===== src/rtl/regfile_scoreboard_if.sv =====
// Pipeline-side bundle for the register file: writeback port, decode read/issue
// port, flush kills and the scoreboard status outputs.
interface regfile_scoreboard_if #(
    parameter int XLEN = 32
);
    logic [4:0]      wb_rd;
    logic [XLEN-1:0] wb_write_data;
    logic            wb_wr_enable;

    logic [4:0]      id_rs1;
    logic [4:0]      id_rs2;
    logic            id_rs1_used;
    logic            id_rs2_used;
    logic [4:0]      id_rd;
    logic            id_rd_we;
    logic            id_issue;
    logic [XLEN-1:0] id_rs1_data;
    logic [XLEN-1:0] id_rs2_data;
    logic            id_stall;

    logic            kill0_valid;
    logic [4:0]      kill0_rd;
    logic            kill1_valid;
    logic [4:0]      kill1_rd;

    logic            sb_error;

    // Pipeline side drives requests and consumes operands/stall.
    modport master (
        output wb_rd, wb_write_data, wb_wr_enable,
        output id_rs1, id_rs2, id_rs1_used, id_rs2_used, id_rd, id_rd_we, id_issue,
        output kill0_valid, kill0_rd, kill1_valid, kill1_rd,
        input  id_rs1_data, id_rs2_data, id_stall, sb_error
    );

    modport slave (
        input  wb_rd, wb_write_data, wb_wr_enable,
        input  id_rs1, id_rs2, id_rs1_used, id_rs2_used, id_rd, id_rd_we, id_issue,
        input  kill0_valid, kill0_rd, kill1_valid, kill1_rd,
        output id_rs1_data, id_rs2_data, id_stall, sb_error
    );
endinterface


===== src/rtl/regfile_scoreboard.sv =====
// 32xXLEN integer register file with write-through bypass and a per-register
// pending-write counter that stalls decode on RAW hazards and counter saturation.
module regfile_scoreboard #(
    parameter int PEND_W = 2,
    parameter int XLEN   = 32
) (
    input  logic                clk,
    input  logic                rst_n,
    regfile_scoreboard_if.slave bus
);
    localparam int DW = PEND_W + 2;
    localparam logic [PEND_W-1:0] CNT_MAX = '1;

    logic [XLEN-1:0]   r_regs [32];
    logic [PEND_W-1:0] r_cnt  [32];
    logic              r_sb_error;

    logic [1:0]        w_dec      [32];
    logic [PEND_W-1:0] w_eff      [32];
    logic [PEND_W-1:0] w_cnt_next [32];
    logic [31:0]       w_under;
    logic              w_rs1_haz;
    logic              w_rs2_haz;
    logic              w_sat;
    logic              w_stall;
    logic              w_inc_ok;

    // Per-register decrement, floored effective count and next counter value.
    for (genvar gi = 0; gi < 32; gi++) begin : g_cnt
        if (gi == 0) begin : g_x0
            assign w_dec[gi]      = 2'd0;
            assign w_eff[gi]      = '0;
            assign w_cnt_next[gi] = '0;
            assign w_under[gi]    = 1'b0;
        end else begin : g_xn
            logic [DW-1:0] w_cnt_ext;
            logic [DW-1:0] w_dec_ext;
            logic [DW-1:0] w_sum;
            logic          w_inc;

            assign w_dec[gi] = {1'b0, bus.wb_wr_enable && (bus.wb_rd == 5'(gi))}
                             + {1'b0, bus.kill0_valid  && (bus.kill0_rd == 5'(gi))}
                             + {1'b0, bus.kill1_valid  && (bus.kill1_rd == 5'(gi))};
            assign w_cnt_ext = DW'(r_cnt[gi]);
            assign w_dec_ext = DW'(w_dec[gi]);
            assign w_eff[gi] = (w_dec_ext >= w_cnt_ext) ? '0
                             : PEND_W'(w_cnt_ext - w_dec_ext);
            assign w_inc     = w_inc_ok && (bus.id_rd == 5'(gi));
            assign w_sum     = w_cnt_ext + DW'(w_inc);
            assign w_under[gi]    = (w_dec_ext > w_sum);
            // Cannot exceed CNT_MAX: an increment into a full counter is stalled.
            assign w_cnt_next[gi] = w_under[gi] ? '0 : PEND_W'(w_sum - w_dec_ext);
        end
    end

    assign w_rs1_haz = bus.id_rs1_used && (bus.id_rs1 != 5'd0) && (w_eff[bus.id_rs1] != '0);
    assign w_rs2_haz = bus.id_rs2_used && (bus.id_rs2 != 5'd0) && (w_eff[bus.id_rs2] != '0);
    assign w_sat     = bus.id_rd_we && (bus.id_rd != 5'd0) && (w_eff[bus.id_rd] == CNT_MAX);
    assign w_stall   = bus.id_issue && (w_rs1_haz || w_rs2_haz || w_sat);
    assign w_inc_ok  = bus.id_issue && !w_stall && bus.id_rd_we && (bus.id_rd != 5'd0);

    assign bus.id_stall = w_stall;
    assign bus.sb_error = r_sb_error;

    assign bus.id_rs1_data = (bus.id_rs1 == 5'd0) ? '0
                           : (bus.wb_wr_enable && bus.wb_rd == bus.id_rs1) ? bus.wb_write_data
                           : r_regs[bus.id_rs1];
    assign bus.id_rs2_data = (bus.id_rs2 == 5'd0) ? '0
                           : (bus.wb_wr_enable && bus.wb_rd == bus.id_rs2) ? bus.wb_write_data
                           : r_regs[bus.id_rs2];

    always_ff @(posedge clk or negedge rst_n) begin
        if (!rst_n) begin
            for (int i = 0; i < 32; i++) begin
                r_regs[i] <= '0;
            end
        end else if (bus.wb_wr_enable && (bus.wb_rd != 5'd0)) begin
            r_regs[bus.wb_rd] <= bus.wb_write_data;
        end
    end

    always_ff @(posedge clk or negedge rst_n) begin
        if (!rst_n) begin
            for (int i = 0; i < 32; i++) begin
                r_cnt[i] <= '0;
            end
            r_sb_error <= 1'b0;
        end else begin
            for (int i = 0; i < 32; i++) begin
                r_cnt[i] <= w_cnt_next[i];
            end
            r_sb_error <= r_sb_error | (|w_under);
        end
    end
endmodule


===== src/flat_wrapper.sv =====
// flat-port wrapper written by rule: the top's interface ports become plain ports
module regfile_scoreboard_flat 
#(
    parameter int PEND_W = 2,
    parameter int XLEN   = 32
)
  (clk, rst_n, bus_wb_rd, bus_wb_write_data, bus_wb_wr_enable, bus_id_rs1, bus_id_rs2, bus_id_rs1_used, bus_id_rs2_used, bus_id_rd, bus_id_rd_we, bus_id_issue, bus_kill0_valid, bus_kill0_rd, bus_kill1_valid, bus_kill1_rd, bus_id_rs1_data, bus_id_rs2_data, bus_id_stall, bus_sb_error);
  regfile_scoreboard_if #(.XLEN(XLEN)) bus_i ();
  input  logic clk;
  input  logic rst_n;
  input wire logic [$bits(bus_i.wb_rd)-1:0] bus_wb_rd;
  input wire logic [$bits(bus_i.wb_write_data)-1:0] bus_wb_write_data;
  input wire logic [$bits(bus_i.wb_wr_enable)-1:0] bus_wb_wr_enable;
  input wire logic [$bits(bus_i.id_rs1)-1:0] bus_id_rs1;
  input wire logic [$bits(bus_i.id_rs2)-1:0] bus_id_rs2;
  input wire logic [$bits(bus_i.id_rs1_used)-1:0] bus_id_rs1_used;
  input wire logic [$bits(bus_i.id_rs2_used)-1:0] bus_id_rs2_used;
  input wire logic [$bits(bus_i.id_rd)-1:0] bus_id_rd;
  input wire logic [$bits(bus_i.id_rd_we)-1:0] bus_id_rd_we;
  input wire logic [$bits(bus_i.id_issue)-1:0] bus_id_issue;
  input wire logic [$bits(bus_i.kill0_valid)-1:0] bus_kill0_valid;
  input wire logic [$bits(bus_i.kill0_rd)-1:0] bus_kill0_rd;
  input wire logic [$bits(bus_i.kill1_valid)-1:0] bus_kill1_valid;
  input wire logic [$bits(bus_i.kill1_rd)-1:0] bus_kill1_rd;
  output wire logic [$bits(bus_i.id_rs1_data)-1:0] bus_id_rs1_data;
  output wire logic [$bits(bus_i.id_rs2_data)-1:0] bus_id_rs2_data;
  output wire logic [$bits(bus_i.id_stall)-1:0] bus_id_stall;
  output wire logic [$bits(bus_i.sb_error)-1:0] bus_sb_error;
  assign bus_i.wb_rd = bus_wb_rd;
  assign bus_i.wb_write_data = bus_wb_write_data;
  assign bus_i.wb_wr_enable = bus_wb_wr_enable;
  assign bus_i.id_rs1 = bus_id_rs1;
  assign bus_i.id_rs2 = bus_id_rs2;
  assign bus_i.id_rs1_used = bus_id_rs1_used;
  assign bus_i.id_rs2_used = bus_id_rs2_used;
  assign bus_i.id_rd = bus_id_rd;
  assign bus_i.id_rd_we = bus_id_rd_we;
  assign bus_i.id_issue = bus_id_issue;
  assign bus_i.kill0_valid = bus_kill0_valid;
  assign bus_i.kill0_rd = bus_kill0_rd;
  assign bus_i.kill1_valid = bus_kill1_valid;
  assign bus_i.kill1_rd = bus_kill1_rd;
  assign bus_id_rs1_data = bus_i.id_rs1_data;
  assign bus_id_rs2_data = bus_i.id_rs2_data;
  assign bus_id_stall = bus_i.id_stall;
  assign bus_sb_error = bus_i.sb_error;
  regfile_scoreboard #(.PEND_W(PEND_W), .XLEN(XLEN)) u_core (.clk(clk), .rst_n(rst_n), .bus(bus_i));
endmodule

===== config.mk =====
export PLATFORM = ihp-sg13g2
export DESIGN_NAME = regfile_scoreboard_flat
export DESIGN_NICKNAME = d
export VERILOG_FILES = /design/src/rtl/regfile_scoreboard_if.sv /design/src/rtl/regfile_scoreboard.sv /design/src/flat_wrapper.sv
export SDC_FILE = /design/constraint.sdc
export NUM_CORES = 2
export LEC_CHECK = 0
export BUFFER_PORTS_ARGS = -buffer_cell sg13g2_buf_2
export CORE_MARGIN = 24
export CORE_UTILIZATION = 33
export CTS_CLUSTER_DIAMETER = 30
export DETAILED_ROUTE_END_ITERATION = 10
export GPL_TIMING_DRIVEN = 0
export PLACE_DENSITY_LB_ADDON = 0.25
export RECOVER_POWER = 50
export SKIP_CTS_REPAIR_TIMING = 1
export SLEW_MARGIN = 20
export SYNTH_ARGS = -nofsm -noshare
export SYNTH_HDL_FRONTEND = slang
export SYNTH_SLANG_ARGS = --single-unit

===== constraint.sdc =====
create_clock -name clk -period 3.5 [get_ports clk]
set_clock_uncertainty 0.2 [all_clocks]
set_input_delay 0.35 -clock clk [delete_from_list [all_inputs] [get_ports clk]]
set_output_delay 0.35 -clock clk [all_outputs]
set_load 0.005 [all_outputs]

Word level (Yosys, flattened, before mapping)
Cells that the tools add are included.
- $add $sub $neg: 155
- order comparisons: 67
- eq/ne operators: 127
- mux-type cells: 84
- bitwise logic cells: 5
- reductions and logical operators: 150
- operator list (kind ; count):
    1024-bit bitwise mux ; 1
    32-bit binary-select mux with 5-bit select ; 2
    5-bit equality test, second input constant ; 64
    32-bit two-way mux ; 9
    32-bit demux with 5-bit select ; 1
    5-bit by 4-bit equality test with 1-bit output, second input constant ; 32
    1-bit logical AND ; 138
    2-bit two-way mux ; 68
    2-bit subtractor ; 62
    2-bit by 1-bit adder with 3-bit output ; 31
    2-bit by 3-bit greater-than comparator with 1-bit output ; 31
    5-bit by 3-bit equality test with 1-bit output, second input constant ; 16
    1-bit by 1-bit adder with 2-bit output ; 31
    2-bit by 1-bit adder with 2-bit output ; 31
    2-bit >= comparator ; 31
    5-bit by 2-bit equality test with 1-bit output, second input constant ; 8
    31-bit OR reduction ; 1
    2-bit binary-select mux with 5-bit select ; 3
    6-bit >= comparator, second input constant ; 4
    5-bit inverter with 6-bit output ; 4
    5-bit by 1-bit equality test with 1-bit output, second input constant ; 4
    5-bit nonzero test ; 4
    5-bit equality test ; 2
    5-bit logical NOT ; 2
    6 further kinds ; 8
- register bits after elaboration: 1087
- bits of input ports: 71

Longest topological paths before layout
- depth in word-level cells: 23
- mapped depth: 25
- gate-level depth less buffers: 15

Worst setup path after synthesis
OpenSTA, ideal clock, no wires.
- kind: input -> register
- from: input bus_kill0_rd[3]
- to: register u_core.r_sb_error (netlist: u_core.bus.sb_error)
- setup time: 136 ps
- data arrival time: 2754 ps
- required time: 3164 ps
- slack: 410 ps
- cell stages on the path: 22
- path buffers: 7
- cells stage by stage: buf_8 -> buf_8 -> nand2b_1 -> buf_4 -> nor3_2 -> buf_8 -> nand2_2 -> a221oi_1 -> a21oi_1 -> nor4_2 -> a22oi_1 -> and4_1 -> a221oi_1 -> buf_8 -> buf_16 -> nand3_1 -> buf_4 -> a221oi_1 -> nand4_1 -> nor4_2 -> and4_1 -> nand4_1
- longest elaborated chain between the ends: 23
- elaborated cells on any way between the ends: 334
- those cells by class: add/sub (124); order compare (62); eq/ne (32); mux (40); bitwise (1); reduce/logical (75)
- RTL lines (what ; RTL line ; text):
    start, declared ; flat_wrapper.sv:22 ; input wire logic [$bits(bus_i.kill0_rd)-1:0] bus_kill0_rd;
    5-bit equality test, or another cell as far along ; regfile_scoreboard.sv:42 ; + {1'b0, bus.kill0_valid && (bus.kill0_rd == 5'(gi))}
    1-bit logical AND ; regfile_scoreboard.sv:42 ;
    1-bit by 1-bit adder with 2-bit output ; regfile_scoreboard.sv:42 ;
    2-bit by 1-bit adder with 2-bit output ; regfile_scoreboard.sv:43 ; + {1'b0, bus.kill1_valid && (bus.kill1_rd == 5'(gi))};
    2-bit subtractor / 2-bit >= comparator (equally long branches) ; regfile_scoreboard.sv:47, regfile_scoreboard.sv:46 ;
    2-bit two-way mux ; regfile_scoreboard.sv:46 ; assign w_eff[gi] = (w_dec_ext >= w_cnt_ext) ? '0
    2-bit binary-select mux with 5-bit select, on equally long branches ; regfile_scoreboard.sv:56, regfile_scoreboard.sv:57 ;
    2-bit two-way mux, on equally long branches (2 in series) ; regfile_scoreboard.sv:56, regfile_scoreboard.sv:57 ;
    [... 4 more ...] ; - ;
    1-bit logical AND ; regfile_scoreboard.sv:59 ; assign w_stall = bus.id_issue && (w_rs1_haz || w_rs2_haz || w_sat);
    1-bit logical NOT ; regfile_scoreboard.sv:60 ; assign w_inc_ok = bus.id_issue && !w_stall && bus.id_rd_we && (bus.id_rd != 5'd0);
    1-bit logical AND (3 in series) ; regfile_scoreboard.sv:60 ;
    1-bit logical AND ; regfile_scoreboard.sv:48 ; assign w_inc = w_inc_ok && (bus.id_rd == 5'(gi));
    2-bit by 1-bit adder with 3-bit output ; regfile_scoreboard.sv:49 ; assign w_sum = w_cnt_ext + DW'(w_inc);
    2-bit by 3-bit greater-than comparator with 1-bit output ; regfile_scoreboard.sv:50 ; assign w_under[gi] = (w_dec_ext > w_sum);
    31-bit OR reduction * ; regfile_scoreboard.sv:92 ; r_sb_error <= r_sb_error | (|w_under);
    1-bit OR * ; regfile_scoreboard.sv:92 ;
    end signal, assigned ; regfile_scoreboard.sv:92 ;
    end, declared ; regfile_scoreboard.sv:16 ; logic r_sb_error;
Mark *: on every way between the ends. The rest lies on a longest branch, timed or not. The select of a mux whose other input is x is not followed.
A chain may end at the register's enable or synchronous reset.

Worst setup path after layout
Same ends and word-level chain as after synthesis.

==> flow_summary.yaml <==
logic_synthesis:
  synth_area_mm2: 0.126
  synth_compound_area_frac: 0.0776
  avgSynthCellArea_um2: 20.2
  synth_warnings: 1
  synth_seq_cells: 1055
  syn_nets: 6336
  yosys-top-cells-count: "mux2_1, dfrbpq_1, buf_1"
  synth-simple-area-share: 0.102
  yosysMostFrequentCell: "mux2_1"
  yosys.area.top_type: "dfrbpq_1"
  syn_inst: 6265
  synthMuxAreaShare: 0.328
  synth_comb_area_leader: "multiplexers"
  ys_seq_area_frac: 0.409
  synth_cell_types: 38
  ys_top_cells_by_area: "dfrbpq_1, mux4_1, mux2_1"
  synth_xor_area_frac: 0.0105
  ys.flop_type: "dfrbpq_1"
  synth_top_cell_area_share: 0.409
die:
  taps: 0
  fp.dieH_um: 667
  coreArea_mm2: 0.381
  row_count: 163
  io_pins: 137
  dieWidth_um: 667
  initial_utilization: 0.332
  die-area_mm2: 0.444
clock_network:
  cts_tree: "done"
  cts_root_buffer: "buf_16"
  h-tree-depth: 6
  cts.sinks: 1055
  clkTransAtPathRegs_ns: 0.02
  clockBufferDepth: 4
  clk_latency_ns: 0.46
  cts_made_buffers: 413
sta:
  finalMaxSlewViolations: 0
  fin_setup_tns_ns: -1.58
  final_hold_viol_count: 0
  finalSetupViolCount: 17
  max_freq_mhz: 249
  layout_min_cycle_time_ns: 4.02
  drv_fanout: 2
  timing.slew.headroom: 0.705
  post-route-period-util: 1.15
  setup_slack_ns: -0.523
  rsz0062_at_grt: "true"
  worst_pin_slew_ns: 0.739
routing:
  wl_metal4_um: 35600
  dr.pass1.iters: 5
  dr_wl_metal3_um: 205000
  wl_metal2_um: 201000
  wl_um: 447000
  drc: 0
  drt_iter0_drc: 6039
  vias: 62100
  vias_per_cell: 7.85
  drtAntennaViolNets: 0
  routedWlPerCell_um: 56.5
setup_path:
  cp_num_buf_inv: 12
  critPathMaxStageDelay_ns: 0.35
  end_kind: "flip-flop"
  crit_slowest_cell: "nor4_2"
  worst_path_most_repeated_cell: "buf_8"
  cp.arrival_ns: 4.13
  criticalPathCategory: "primary input to flip-flop"
  critPathLaunchType: "primary input"
  crit_family: "simple AND/OR/NAND/NOR gates"
  cp_max_fo: 8
  required_ns: 3.61
global_route:
  grt_usage: 0.124
  grt_pass1_wl_um: 594000
  grt_max_degree: 17
  grt_pass1_vias: 60600
  antenna_found_initial: 10
  overflow: 0
placed_design:
  dp_cells: 7078
  placed_cell_area_mm2: 0.132
  gp_congestion: 0.610
  port_buffers: 71
  dp_hpwl_um: 359000
finish:
  fin_util: 0.419
  syn_to_final_growth_pct: 26.3
  layout-drive-gt1-share: 0.175
  stdcell_area_mm2: 0.160
  nFillCells: 22000
  layout.cells.non_filler: 7913
  fin_nets: 7715
power_and_ir_drop:
  finalPower_mw: 54.8
  power_per_cell_area_mw_per_mm2: 344
  peakVddDrop_v: 0.00745
  power_leakage_nw: 15300
hold_path:
  hold_class: "primary input to flip-flop"
run_status:
  status: "finished with violations"
  violations: "fanout limit, setup timing"
run:
  drv_cap: 0
==> area by class of cell <==
class                           count  area (um2)  share of cell area
Buffer                            907        8870              0.0556
Antenna cell                        2        10.9           0.0000682
Clock buffer                      500       21600               0.136
Sequential cell                  1055       51700               0.324
Timing Repair Buffer              967        9500              0.0595
Clock inverter                    182        1200             0.00752
Inverter                          140         778             0.00488
Multi-Input combinational cell   4160       65900               0.413
==> per-layer routing <==
metal,track usage,vias to the layer above,part of all wire
Metal5,0.00456,-,0.014
Metal4,0.0162,292,0.079
Metal3,0.208,3490,0.46
Metal2,0.274,30700,0.45
Metal1,-,27600,-
==> cell families after synthesis <==
kind of cell / after synthesis
buffers and inverters: 1050
flip-flops: 1055
AND/OR/NAND/NOR: 1446
XOR/XNOR: 91
multiplexers: 1647
AO/OA/AOI/OAI: 976
==> final timing paths <==
path	slack, ns	startpoint	endpoint	depth (start not counted)
max	-0.52	bus_kill0_rd[3]	u_core.bus.sb_error$_DFF_PN0_	27
min in group asynchronous	0.74	rst_n	u_core.r_regs[349]$_DFFE_PN0P_	3
max reg2reg	-0.28	u_core.g_cnt[21].g_xn.w_cnt_ext[0]$_DFF_PN0_	u_core.bus.sb_error$_DFF_PN0_	21
min	0.12	bus_wb_write_data[5]	u_core.r_regs[325]$_DFFE_PN0P_	2
min reg2reg	0.13	u_core.r_regs[589]$_DFFE_PN0P_	u_core.r_regs[589]$_DFFE_PN0P_	1
max in group asynchronous	1.23	rst_n	u_core.r_regs[385]$_DFFE_PN0P_	7
==> cells in the final DEF (no fill, tap or decap), types with 176 or more instances in the layout <==
cell type | Yosys | layout
buf_16 | 3 | 468
inv_1 | 140 | 214
a21oi_1 | 292 | 278
buf_1 | 634 | 1214
a22oi_1 | 176 | 176
nor2_1 | 373 | 355
o21ai_1 | 377 | 377
nand2_1 | 246 | 240
buf_2 | 126 | 327
mux2_1 | 1069 | 1069
dfrbpq_1 | 1055 | 1055
buf_8 | 47 | 181
mux4_1 | 578 | 578
==> flip-flops by register name, summed over array words and instances, names as in the netlist <==
signal and cells:
u_core.bus.sb_error 1, u_core.r_regs 992, u_core.g_cnt.g_xn.w_cnt_ext 62
==> through the flow <==
step,hold WS (ns),setup slack [ns]
after floorplan,0.108,0.410
after global placement,0.118,-12.18
after detailed placement,0.121,-2.25
after CTS,-0.239,-1.71
after global routing,0.0389,-0.377
final,0.122,-0.523
==> where the power goes <==
part	switching (mW)	total (mW)	internal, mW
Combinational	3.68	7.52	3.85
Sequential	1.14	20.6	19.5
Clock	6.80	26.7	19.9
No activity file was read; power rests on OpenSTA's default activity.
